File: src/rtl/pkt_lane_dispatch.sv
// Packet-granular dispatcher: steers whole packets from one input stream onto
// one of two output lanes, alternating lanes round-robin between packets.
//
// Ports:
//   clk, reset            - rising-edge clock, synchronous active-high reset
//   in_data/in_ctrl/in_wr - incoming word; nonzero ctrl marks header or last word
//   in_rdy                - word is accepted this cycle when in_wr is also high
//   laneN_data/ctrl/wr    - registered word and write strobe toward lane N
//   laneN_rdy             - lane N can absorb at least two more words
//   lane_en               - per-lane software enable, bit N for lane N
//   pkt_cnt0/pkt_cnt1     - completed packets per lane (16-bit, wrapping)
//   drop_cnt              - words offered while in_rdy was low (16-bit, wrapping)
module pkt_lane_dispatch #(
    parameter int unsigned DATA_WIDTH = 64,
    parameter int unsigned CTRL_WIDTH = DATA_WIDTH / 8
) (
    input  logic                  clk,
    input  logic                  reset,
    input  logic [DATA_WIDTH-1:0] in_data,
    input  logic [CTRL_WIDTH-1:0] in_ctrl,
    input  logic                  in_wr,
    output logic                  in_rdy,
    output logic [DATA_WIDTH-1:0] lane0_data,
    output logic [CTRL_WIDTH-1:0] lane0_ctrl,
    output logic                  lane0_wr,
    input  logic                  lane0_rdy,
    output logic [DATA_WIDTH-1:0] lane1_data,
    output logic [CTRL_WIDTH-1:0] lane1_ctrl,
    output logic                  lane1_wr,
    input  logic                  lane1_rdy,
    input  logic [1:0]            lane_en,
    output logic [15:0]           pkt_cnt0,
    output logic [15:0]           pkt_cnt1,
    output logic [15:0]           drop_cnt
);

    typedef enum logic [1:0] {StIdle, StHdr, StPayload} state_e;

    state_e      state_q;
    logic        sel_q;
    logic        rr_ptr_q;
    logic [15:0] pkt_cnt0_q;
    logic [15:0] pkt_cnt1_q;
    logic [15:0] drop_cnt_q;

    logic [1:0] lane_rdy;
    logic       other;
    logic       cand;
    logic       cand_ok;
    logic       tgt;
    logic       accept;
    logic       ctrl_nz;

    assign lane_rdy = {lane1_rdy, lane0_rdy};
    assign ctrl_nz  = |in_ctrl;

    // Lane choice for a packet start prefers rr_ptr, falls back to the other lane.
    always_comb begin
        other   = ~rr_ptr_q;
        cand    = rr_ptr_q;
        cand_ok = 1'b0;
        if (lane_en[rr_ptr_q] && lane_rdy[rr_ptr_q]) begin
            cand    = rr_ptr_q;
            cand_ok = 1'b1;
        end else if (lane_en[other] && lane_rdy[other]) begin
            cand    = other;
            cand_ok = 1'b1;
        end
    end

    // Once locked, only the locked lane's readiness matters; lane_en is ignored.
    always_comb begin
        if (state_q == StIdle) begin
            in_rdy = cand_ok;
            tgt    = cand;
        end else begin
            in_rdy = lane_rdy[sel_q];
            tgt    = sel_q;
        end
    end

    assign accept = in_wr & in_rdy;

    always_ff @(posedge clk) begin
        if (reset) begin
            state_q    <= StIdle;
            sel_q      <= 1'b0;
            rr_ptr_q   <= 1'b0;
            lane0_wr   <= 1'b0;
            lane1_wr   <= 1'b0;
            lane0_data <= '0;
            lane0_ctrl <= '0;
            lane1_data <= '0;
            lane1_ctrl <= '0;
            pkt_cnt0_q <= '0;
            pkt_cnt1_q <= '0;
            drop_cnt_q <= '0;
        end else begin
            lane0_wr <= accept & ~tgt;
            lane1_wr <= accept & tgt;
            if (accept && !tgt) begin
                lane0_data <= in_data;
                lane0_ctrl <= in_ctrl;
            end
            if (accept && tgt) begin
                lane1_data <= in_data;
                lane1_ctrl <= in_ctrl;
            end
            if (in_wr && !in_rdy) begin
                drop_cnt_q <= drop_cnt_q + 16'd1;
            end
            if (accept) begin
                unique case (state_q)
                    StIdle: begin
                        sel_q   <= cand;
                        state_q <= ctrl_nz ? StHdr : StPayload;
                    end
                    StHdr: begin
                        if (!ctrl_nz) begin
                            state_q <= StPayload;
                        end
                    end
                    StPayload: begin
                        if (ctrl_nz) begin
                            state_q  <= StIdle;
                            rr_ptr_q <= ~sel_q;
                            if (sel_q) begin
                                pkt_cnt1_q <= pkt_cnt1_q + 16'd1;
                            end else begin
                                pkt_cnt0_q <= pkt_cnt0_q + 16'd1;
                            end
                        end
                    end
                    default: state_q <= StIdle;
                endcase
            end
        end
    end

    assign pkt_cnt0 = pkt_cnt0_q;
    assign pkt_cnt1 = pkt_cnt1_q;
    assign drop_cnt = drop_cnt_q;

endmodule

File: config.mk
export PLATFORM = ihp-sg13g2
export DESIGN_NAME = pkt_lane_dispatch
export DESIGN_NICKNAME = d
export VERILOG_FILES = /design/src/rtl/pkt_lane_dispatch.sv
export SDC_FILE = /design/constraint.sdc
export NUM_CORES = 1
export LEC_CHECK = 0
export ABC_AREA = 1
export BUFFER_PORTS_ARGS = -buffer_cell sg13g2_buf_4
export CAP_MARGIN = 15
export CORE_MARGIN = 24
export CORE_UTILIZATION = 56
export DETAILED_ROUTE_END_ITERATION = 12
export PLACE_DENSITY = 0.87
export SLEW_MARGIN = 20
export SYNTH_ARGS = -nofsm -noshare
export SYNTH_HDL_FRONTEND = slang
export SYNTH_SLANG_ARGS = --single-unit
File: constraint.sdc
create_clock -name clk -period 3.7 [get_ports clk]
set_clock_uncertainty 0.15 [all_clocks]
set_input_delay 0.74 -clock clk [delete_from_list [all_inputs] [get_ports clk]]
set_output_delay 0.74 -clock clk [all_outputs]
set_load 0.05 [all_outputs]
-- After elaboration in Yosys (flattened, before gate mapping)
Cells that the tools add are included.
- memory bits (read-only): 0
- memories kept: 0
- memory bits (writable): 0
- latch bits: 0
- logic and storage cells: 61
- bits of input ports: 79
- bits in registers: 198
- multipliers: 0
- shift operators: 0
- bitwise gates (word level): 6
- $add $sub $neg: 3
- magnitude comparators: 3
- divide/modulo/power cells: 0
- reductions and logical operators: 13
- multiplexer cells: 20
- equal/unequal tests: 4
- operators by type and width (cell ; count):
    $add A16 B1 Y16 const B ; 3
    $mux W1 ; 16
    $reduce_and A4 Y1 ; 2
    $reduce_or A8 Y1 ; 1
    $lt A1 B2 Y1 const B ; 3
    $mux W2 ; 3
    $pmux W2 S3 ; 1
    $reduce_and A3 Y1 ; 2
    $logic_and A1 B1 Y1 ; 5
    $ne A2 B2 Y1 const B ; 2
    $and A1 B1 Y1 ; 3
    $not A1 Y1 ; 3
    $eq A2 B1 Y1 const B ; 1
    $eq A2 B2 Y1 const B ; 1
    $logic_not A1 Y1 ; 2
    $logic_not A2 Y1 ; 1

-- Longest topological paths before layout
Gate-level depths: netlist of the first run.
- word-level depth: 9
- mapped depth: 14
- gate-level depth less buffers: 14

-- Least setup slack after synthesis of the first run
OpenSTA, ideal clock, no wires.
- path type: input-to-reg
- start point: in lane0_rdy
- end point: reg pkt_cnt0_q[15], in the netlist pkt_cnt0[15]
- data required time: 3430 ps
- setup time: 120 ps
- path buffers: 0
- arrival: 1932 ps
- stages on the path: 13
- path slack: 1498 ps
- path through: nand2_1 > nand2_1 > nand2_2 > nand2_1 > nand2_2 > nor3_2 > nand3_1 > nor2_2 > nand2_1 > nor2_2 > nand3_1 > nand2_1 > nor2_1
- cells in the longest elaborated chain, start to end: 8
- RTL lines (item ; line ; source):
    start, declared ; 26 ; input logic lane0_rdy,
    $mux W1 (implied by the code) (2 in series) ; 65 ; end else if (lane_en[other] && lane_rdy[other]) begin
    $logic_and A1 B1 Y1 ; 65 ;
    $mux W1 ; 65 ;
    $mux W1 ; 62 ; if (lane_en[rr_ptr_q] && lane_rdy[rr_ptr_q]) begin
    $mux W1 * ; 73 ; if (state_q == StIdle) begin
    net in_rdy ; 22 ; output logic in_rdy,
    $and A1 B1 Y1 * ; 82 ; assign accept = in_wr & in_rdy;
    $reduce_and A4 Y1 (no source line) * ; n/a ;
    end signal, assigned ; 130 ; pkt_cnt0_q <= pkt_cnt0_q + 16'd1;
    end, declared ; 42 ; logic [15:0] pkt_cnt0_q;
The timed path passes the listed nets; every way through them passes the cells marked *. The select of a mux whose other input is x is not followed.
A chain may end at the register's enable or synchronous reset.

-- Worst setup path after layout of the first run
- start point: in lane1_rdy
- end point: reg lane0_data[44]
- cells in the longest elaborated chain, start to end: 8
- RTL lines (item ; line ; source):
    start, declared ; 30 ; input logic lane1_rdy,
    $mux W1 (implied by the code) (2 in series) ; 65 ;
    $logic_and A1 B1 Y1 ; 65 ;
    $mux W1 ; 65 ;
    $mux W1 ; 62 ;
    $mux W1 (on tied branches) ; n/a ;
    $and A1 B1 Y1 / $logic_not A1 Y1 (equally long branches) ; 82, 101 ;
    $logic_and A1 B1 Y1 * ; 101 ; if (accept && !tgt) begin
    end signal, assigned ; 102 ; lane0_data <= in_data;
    end, declared ; 23 ; output logic [DATA_WIDTH-1:0] lane0_data,
Every way passes the cells marked *; elsewhere a longest branch is shown, timed or not. The select of a mux whose other input is x is not followed.

==> out/metrics.cfg, run 1 <==
[status]
status = complete, but fails checks
violations = max-fanout violations

[floorplanning]
dieArea_sq_um = 45400
core_sq_um = 26800
initial_core_util_pct = 57.0
die_width_um = 213
tapCellCount = 0
io_pins = 274
die_h_um = 213
placementRows = 43

[setup_path]
r2r_start = sel_q$_SDFFE_PP0P_
crit_required_ns = 3.78
cp.arrival_ns = 2.39
timing.rr.end = lane0_data[44]$_SDFFE_PP0P_
reg2reg_depth = 14
cp-start-kind = primary input
path_class = primary input to flop
rrSetupSlack_ns = 1.61
critPathCaptureType = flop
path_max_fanout = 8

[timing]
worst_pin_slew_ns = 0.245
slew_headroom_pct = 90.2
finalHoldViolCount = 0
setup_violations = 0
rsz0062_at_grt = no
setup-tns-final_ns = 0
period_needed_ns = 2.31
fmaxAchievable_mhz = 432
fin_ws_ns = 1.39
layout_worst_path_cycle_share_pct = 62.5
timing.hold.ws_ns = 0.140
drv_fanout = 1
drv_slew = 0

[layout]
multi_input_area_sq_um = 4210
mostFrequentLayoutCells = 273 x buf_4, 198 x dfrbpq_1, 198 x tiehi, 189 x inv_1, 150 x o21ai_1
fillCellCount = 950
final_util_pct = 83.5
final_common_cell = buf_4
seqCellArea_sq_um = 9700
design_area_sq_um = 22300
drive_gt1_share_pct = 23.5
area_delta_synth_final_pct = 46.3
fin_nets = 1537
n_antenna_cell = 0
fin_cells = 1462

[cts]
clock_path_buffers = 3
root_buffer = buf_8
holdBufCountCts = 0
clk_latency_ns = 0.37
cts_tree = done
path_clk_slew_ns = 0.03
cts_setup_buffers = 0
htree_num_levels = 5
cts_inserted_buffers = 49
cts_resized = 0
numClockSinks = 198

[grt]
overflow = 0
grt_max_degree = 17
track_usage_pct = 11.8
grt_pass1_wl_um = 60300
grt_pass1_vias = 7861
antenna_found_initial = 0

[detailed_routing]
vias = 7890
vias_per_cell = 5.40
drt_iter0_markers = 549
wl_per_cell_um = 27.9
routed_wl_um = 40800
drtAntennaViolNets = 0
drcViolationCount = 0
firstDrtPassIters = 5

[power]
peakVddDrop_mv = 4.26
finalPower_mw = 5.81
leakage_nw = 477
powerDensity_nw_per_um2 = 260

[place]
gp_congestion = 0.604
portBuffers = 273
post-place-ws_ns = 1.07
placed_cell_area_sq_um = 20800
dp.cells = 1407
dp_hpwl_um = 31500

[run]
max_cap_violations = 0

[synthesis]
ys_seq_area_share_pct = 63.5
ys_ff_latch = 198
synth-warning-count = 1
synth_cell_types = 25
syn_area_per_cell_sq_um = 16.6
netlist_instances = 917
syn_area_sq_um = 15300

[hold_path]
hold_class = flop to flop
min_to = lane1_ctrl[1]$_SDFFE_PP0P_
worstHoldStart = lane1_ctrl[1]$_SDFFE_PP0P_
holdPathStages = 2

==> logic make-up after synthesis <==
family,count (synthesis),synth area share (%)
AO/OA/AOI/OAI,233,13.9
XOR/XNOR,2,0.190
buffers and inverters,230,8.81
flip-flops,198,63.5
other,1,0.0475
AND/OR/NAND/NOR,253,13.5
==> worst max-delay path: stages <==
cell	delay, ns
buf_4	0.07
nand2_1	0.08
nand2_1	0.06
nand2_2	0.05
nand2_1	0.07
nand2_2	0.12
inv_1	0.13
nand2b_1	0.09
nor2_1	0.14
buf_1	0.20
buf_1	0.20
buf_1	0.22
nand2_1	0.14
o21ai_1	0.08
==> report_power, final <==
group          internal, mW  switching [mW]  total, mW
registers              3.09          0.0558       3.14
logic                 0.233           0.477      0.711
clock network          1.29           0.667       1.96
==> how the worst max path moves through the flow <==
| stage | start | end | slack (ns) | cells past startpoint |
|---|---|---|---|---|
| 6_report | lane1_rdy | lane0_data[44]$_SDFFE_PP0P_ | 1.39 | 14 |
| 5_1_grt | lane1_rdy | lane0_data[44]$_SDFFE_PP0P_ | 1.31 | 14 |
| 4_1_cts | lane1_rdy | lane1_data[33]$_SDFFE_PP0P_ | 1.44 | 14 |
| 3_5_place_dp | lane1_rdy | lane1_data[31]$_SDFFE_PP0P_ | 1.07 | 14 |
| 3_3_place_gp | lane0_rdy | lane1_data[54]$_SDFFE_PP0P_ | 1.20 | 14 |
| 2_1_floorplan | lane0_rdy | pkt_cnt0[15]$_SDFFE_PP0P_ | 1.50 | 13 |
==> synth_stat cells <==
library cell,n,area [sq um]
a21o_1,1,12.7
nand2b_2,1,14.5
nor3_1,44,399
nand2_2,4,43.5
tiehi,1,7.26
nor2b_2,2,25.4
a22oi_1,1,10.8
dfrbpq_1,198,9700
nor2_1,60,435
nand3_1,9,81.6
nand2b_1,1,9.07
xnor2_1,2,29.0
inv_1,183,996
nand2_1,104,755
nand4_1,4,43.5
and2_1,2,18.1
buf_1,43,312
a21oi_1,81,735
nor2b_1,11,99.8
inv_2,1,7.26
inv_4,1,10.9
buf_2,2,18.1
o21ai_1,150,1360
nor2_2,7,76.2
nor3_2,4,65.3
==> sequential cells by signal, indices dropped and copies added, names as in the netlist, 2 cells and up <==
| register | count |
|---|---|
| lane0_data | 64 |
| lane1_data | 64 |
| drop_cnt | 16 |
| pkt_cnt0 | 16 |
| pkt_cnt1 | 16 |
| lane0_ctrl | 8 |
| lane1_ctrl | 8 |
| state_q | 2 |
==> metal layers <==
layer   routed length [um]  global-route usage, %  up-vias
Metal1                   -                      -     3938
Metal2               22200                   31.4     3667
Metal3               17000                   17.3      285
Metal4                1660                  0.146        0
Metal5                   0                      0        -
==> layout make-up <==
| type | count | area share, % |
|---|---|---|
| flip-flops and latches | 198 | 43.4 |
| multi-input cells | 488 | 18.9 |
| clock inverters | 6 | 0.146 |
| repair buffers | 338 | 19.9 |
| inverters | 185 | 4.54 |
| tie cells | 198 | 6.43 |
| clock buffers | 49 | 6.73 |
Power figures use the tool's default switching activity.
==> run 2: changes to the inputs <==
CORE_UTILIZATION = 52   (was 56)
PLACE_DENSITY = 0.82   (was 0.87)
clock period = 2.3 ns   (was 3.7 ns; I/O delays follow)
==> run 2 against run 1 <==
Compared with the run above: the run still ends with max-fanout violations unresolved; clock-buffer cell count unchanged; die area grew 5.9%; first-iteration DRC count down 29%.
==> out/metrics.cfg, run 2 (synthesized netlist as in run 1, its figures left out) <==
[floorplanning]
initial_core_util_pct = 53.7  ; -3.3 points
io_pins = 274  ; unchanged
tapCellCount = 0  ; unchanged
dieArea_sq_um = 48100  ; +5.9%
die_h_um = 219  ; +2.9%
die_width_um = 219  ; +2.9%
placementRows = 44  ; +2.3%
core_sq_um = 28400  ; +6.2%

[detailed_routing]
dr_wl_metal4_um = 1170  ; -30%
firstDrtPassIters = 5  ; unchanged
vias = 7525  ; -4.6%
wl_per_cell_um = 25.8  ; -7.4%
drcViolationCount = 0  ; unchanged
drtAntennaViolNets = 0  ; unchanged
wl_metal2_um = 20200  ; -9.0%
wl_metal3_um = 16600  ; -2.1%
vias_per_cell = 5.12  ; -5.1%
drt_iter0_markers = 391  ; -29%
routed_wl_um = 37900  ; -7.0%

[layout]
fin_nets = 1544  ; +0.46%
drive_gt1_share_pct = 24.4  ; +0.91 points
mostFrequentLayoutCells = 275 x buf_4, 198 x dfrbpq_1, 198 x tiehi, 189 x inv_1, 150 x o21ai_1
multi_input_area_sq_um = 4210  ; unchanged
fillCellCount = 1134  ; +19%
final_common_cell = buf_4
final_util_pct = 79.0  ; -4.5 points
area_delta_synth_final_pct = 47.0
n_antenna_cell = 0  ; unchanged
top_regs = lane0_data: 64 flops, lane1_data: 64 flops
seqCellArea_sq_um = 9700  ; unchanged

[hold_path]
worstHoldStart = reset
holdPathStages = 2  ; unchanged
min_to = pkt_cnt0[8]$_SDFFE_PP0P_
hold_class = primary input to flop

[grt]
grt_pass1_vias = 7556  ; -3.9%
grt_max_degree = 17  ; unchanged
overflow = 0  ; unchanged
grt_pass1_wl_um = 55600  ; -7.9%
antenna_found_initial = 0  ; unchanged
track_usage_pct = 10.3  ; -1.5 points

[setup_path]
cp.arrival_ns = 1.95  ; -0.44 ns
critPathCaptureType = flop
path_cells = inv_4 -> nand2_1 -> nand2_1 -> nand2_2 -> nand3_1 -> nor3_2 -> nand4_1 -> nor3_2 -> nand3_1 -> nand2b_2 -> nor2b_2
crit_slowest_cell = dfrbpq_1
path_class = flop to flop
reg2reg_depth = 11  ; -3
rrSetupSlack_ns = 0.45  ; -1.16 ns
cp_num_buf_inv = 1  ; -4
critPathTopFamily = simple AND/OR/NAND/NOR gates
timing.rr.end = drop_cnt[15]$_SDFFE_PP0P_
crit_required_ns = 2.40  ; -1.38 ns
cp-start-kind = flop
r2r_start = sel_q$_SDFFE_PP0P_
path_max_fanout = 5  ; -3
worst_path_largest_cell_delay_ns = 0.25  ; +0.03 ns

[place]
dp_hpwl_um = 30800  ; -2.3%
portBuffers = 273  ; unchanged
gp_congestion = 0.606  ; +0.38%

[power]
leakage_nw = 563  ; +18%
powerDensity_nw_per_um2 = 414  ; +59%
peakVddDrop_mv = 16.0  ; +280%

[timing]
period_needed_ns = 1.85
fmaxAchievable_mhz = 540
slew_headroom_pct = 90.5  ; +0.26 points
finalHoldViolCount = 0  ; unchanged
setup_violations = 0  ; unchanged
layout_worst_path_cycle_share_pct = 80.5
drv_slew = 0  ; unchanged
rsz0062_at_grt = no
drv_fanout = 1  ; unchanged
worst_pin_slew_ns = 0.238  ; -0.00649 ns
setup-tns-final_ns = 0  ; unchanged

[cts]
htree_num_levels = 5  ; unchanged
clk_latency_ns = 0.37  ; about the same
cts_inserted_buffers = 49  ; unchanged
root_buffer = buf_8
clock_path_buffers = 3  ; unchanged
holdBufCountCts = 0  ; unchanged
cts_resized = 0  ; unchanged
cts_setup_buffers = 0  ; unchanged
cts_tree = done
numClockSinks = 198  ; unchanged
path_clk_slew_ns = 0.03  ; about the same

[run]
max_cap_violations = 0  ; unchanged

[status]
status = complete, but fails checks
violations = max-fanout violations

==> run 2: report_power, final <==
part / switching (mW) / internal [mW]
clock: 1.03 / 2.07
combinational: 0.751 / 0.387
sequential: 0.0847 / 4.97
total: 1.87 / 7.43
==> run 2: routing by layer <==
metal / vias to the layer above / GRT usage [%] / share of wire (%)
Metal5: - / 0 / 0.045
Metal4: 4 / 0.229 / 3.1
Metal3: 146 / 16.3 / 44
Metal2: 3407 / 25.7 / 53
Metal1: 3968 / - / -
==> run 2: how the worst max path moves through the flow <==
stage,from,end,slack [ns],cells past startpoint
final,sel_q$_SDFFE_PP0P_,drop_cnt[15]$_SDFFE_PP0P_,0.45,11
after global routing,sel_q$_SDFFE_PP0P_,drop_cnt[15]$_SDFFE_PP0P_,0.28,11
after CTS,sel_q$_SDFFE_PP0P_,drop_cnt[15]$_SDFFE_PP0P_,0.44,11
after detailed placement,lane0_rdy,drop_cnt[15]$_SDFFE_PP0P_,0.19,11
after global placement,lane0_rdy,drop_cnt[15]$_SDFFE_PP0P_,0.33,11
after floorplan,lane0_rdy,pkt_cnt0[15]$_SDFFE_PP0P_,0.38,13
==> run 2: worst register-to-register path, stage delays in order, from the launching register on <==
cell,delay [ns]
dfrbpq_1,0.25
inv_4,0.06
nand2_1,0.04
nand2_1,0.06
nand2_2,0.04
nand3_1,0.21
nor3_2,0.19
nand4_1,0.25
nor3_2,0.19
nand3_1,0.16
nand2b_2,0.05
nor2b_2,0.10
==> run 2: cell type report <==
class	instances	area share (%)
clock buffers	49	6.70
repair buffers	345	20.2
clock inverters	6	0.146
multi-input cells	488	18.8
flip-flops and latches	198	43.2
inverters	185	4.52
tie cells	198	6.40
==> run 2: stage by stage <==
stage / total power [mW] / setup WS, ns / std cells / instance area [sq um] / hold slack (ns)
2_1_floorplan: 5.70 / 0.378 / 1114 / 16700 / 0.148
6_report: 9.30 / 0.447 / 1469 / 22400 / 0.0946
4_1_cts: 9.33 / 0.440 / 1469 / 22400 / 0.0814
3_5_place_dp: 6.22 / 0.193 / 1414 / 20900 / 0.130
3_3_place_gp: 6.20 / 0.333 / 1413 / 20900 / 0.128
5_1_grt: 9.55 / 0.281 / 1469 / 22400 / 0.0702
==> run 3: changes to the inputs <==
clock period = 1.85 ns   (was 2.3 ns; I/O delays follow)
==> run 3 against run 2 <==
Compared with the run above: the flow still finishes with violations (max-fanout violations); highest routed layer is now Metal4; global-route usage rose by 1.2 points; via count increased by 7.3%; sequential cell count unchanged; critical endpoint is now pkt_cnt1[15]$_SDFFE_PP0P_; first-iteration DRC count up 7.4%; die area did not move; power is 26% higher.
==> out/metrics.cfg, run 3 (synthesized netlist as in run 1, its figures left out) <==
[timing]
finalHoldViolCount = 0  ; unchanged
worst_pin_slew_ns = 0.212  ; -0.0262 ns
setup-tns-final_ns = 0  ; unchanged
fin_ws_ns = 0.105  ; -0.342 ns
timing.hold.ws_ns = 0.0221  ; -0.0726 ns
rsz0062_at_grt = no
drv_slew = 0  ; unchanged
fmaxAchievable_mhz = 573
period_needed_ns = 1.74
slew_headroom_pct = 91.5  ; +1.0 points
setup_violations = 0  ; unchanged
layout_worst_path_cycle_share_pct = 94.3
drv_fanout = 1  ; unchanged

[detailed_routing]
vias = 8073  ; +7.3%
wl_per_cell_um = 28.1  ; +8.9%
vias_per_cell = 5.34  ; +4.3%
routed_wl_um = 42500  ; +12%
drt_iter0_markers = 420  ; +7.4%
wl_metal2_um = 23000  ; +14%
wl_metal3_um = 18000  ; +8.6%
drtAntennaViolNets = 0  ; unchanged
drcViolationCount = 0  ; unchanged
dr_wl_metal4_um = 1530  ; +31%
firstDrtPassIters = 4  ; -1

[grt]
overflow = 0  ; unchanged
track_usage_pct = 11.5  ; +1.2 points
grt_pass1_vias = 8134  ; +7.6%
grt_pass1_wl_um = 62300  ; +12%
antenna_found_initial = 0  ; unchanged
grt_max_degree = 17  ; unchanged

[setup_path]
cp_num_buf_inv = 2  ; +1
critPathCaptureType = flop
critPathTopFamily = simple AND/OR/NAND/NOR gates
cp.arrival_ns = 1.85  ; -0.10 ns
startpoint = in_ctrl[1]
crit_path_frequent_cell = nand2_1
path_max_fanout = 5  ; unchanged
r2r_start = sel_q$_SDFFE_PP0P_
cp-start-kind = primary input
path_cells = dlygate4sd3_1 -> buf_4 -> nor2_1 -> and2_1 -> nand2_1 -> nand2_2 -> nor3_2 -> nand3_1 -> nor2_2 -> nand2_1 -> nor2_2 -> nand3_1 -> nand2_1 -> nor2_1
worst_path_largest_cell_delay_ns = 0.35  ; +0.10 ns
crit_required_ns = 1.96  ; -0.44 ns
crit_slowest_cell = dlygate4sd3_1
path_class = primary input to flop

[place]
gp_congestion = 0.607  ; +0.15%
post-place-ws_ns = 0.0160  ; -0.177 ns
dp.cells = 1429  ; +1.1%
dp_hpwl_um = 31200  ; +1.3%
portBuffers = 273  ; unchanged

[layout]
top_regs = lane0_data: 64 flops, lane1_data: 64 flops
final_util_pct = 81.4  ; +2.5 points
n_antenna_cell = 0  ; unchanged
final_common_cell = buf_4
fin_nets = 1586  ; +2.7%
drive_gt1_share_pct = 24.4  ; -0.084 points
area_delta_synth_final_pct = 51.6
fin_cells = 1511  ; +2.9%
mostFrequentLayoutCells = 275 x buf_4, 198 x dfrbpq_1, 198 x tiehi, 189 x inv_1, 150 x o21ai_1

[status]
status = complete, but fails checks
violations = max-fanout violations

[cts]
cts_tree = done
numClockSinks = 198  ; unchanged
path_clk_slew_ns = 0.03  ; about the same
cts_inserted_buffers = 49  ; unchanged
clock_path_buffers = 3  ; unchanged
htree_num_levels = 5  ; unchanged
root_buffer = buf_8
clk_latency_ns = 0.37  ; about the same

[hold_path]
hold_class = primary input to flop
worstHoldStart = in_data[14]

[power]
powerDensity_nw_per_um2 = 507  ; +22%
peakVddDrop_mv = 13.6  ; -15%
leakage_nw = 535  ; -5.1%

[floorplanning]
tapCellCount = 0  ; unchanged
core_sq_um = 28400  ; unchanged
die_width_um = 219  ; unchanged
placementRows = 44  ; unchanged
dieArea_sq_um = 48100  ; unchanged
initial_core_util_pct = 53.7  ; unchanged
io_pins = 274  ; unchanged
die_h_um = 219  ; unchanged

[run]
max_cap_violations = 0  ; unchanged

==> run 3: worst paths after layout <==
kind,end,slack [ns],depth (start not counted)
worst max-delay path,pkt_cnt1[15]$_SDFFE_PP0P_,0.11,14
worst max register to register,lane1_data[30]$_SDFFE_PP0P_,0.19,13
worst min-delay path,lane0_data[14]$_SDFFE_PP0P_,0.02,3
worst min register to register,lane1_ctrl[3]$_SDFFE_PP0P_,0.14,2
==> run 3: tightest hold or removal path: cells and delay by family <==
kind | cells | cell delay, ns
buf+inv | 1 | 0.06
compound gates | 1 | 0.04
simple gates | 1 | 0.04
==> run 3: timing repair <==
action,in CTS,in global routing
gates resized for setup,0,5
hold buffers,24,2
endpoints found under the setup margin,0,9
endpoints found under the hold margin,24,2
setup buffers,0,1
==> run 3: report_power, final <==
| group | switching [mW] | internal, mW |
|---|---|---|
| combinational | 0.979 | 0.539 |
| sequential | 0.112 | 6.17 |
| clock | 1.35 | 2.58 |
| total | 2.44 | 9.29 |
==> run 3: layout make-up <==
cell class / instances / area [sq um]
Clock buffer: 49 / 1500
Clock inverter: 6 / 32.7
Fill cell: 1069 / 5280
Inverter: 185 / 1010
Multi-Input combinational cell: 488 / 4240
Sequential cell: 198 / 9700
Tie cell: 198 / 1440
Timing Repair Buffer: 387 / 5220
==> run 3: metrics by stage <==
step	power, mW	instance area (sq um)
3_3_place_gp	7.74	21200
2_1_floorplan	7.09	16700
3_5_place_dp	7.77	21200
6_report	11.7	23100
4_1_cts	11.7	23100
5_1_grt	12.0	23100
==> run 3: routing by layer <==
metal   part of all wire [%]  up-vias  track usage, %
Metal3                    42      219            17.5
Metal5                     0        -               0
Metal1                     -     4035               -
Metal4                   3.6        0           0.339
Metal2                    54     3819            29.6
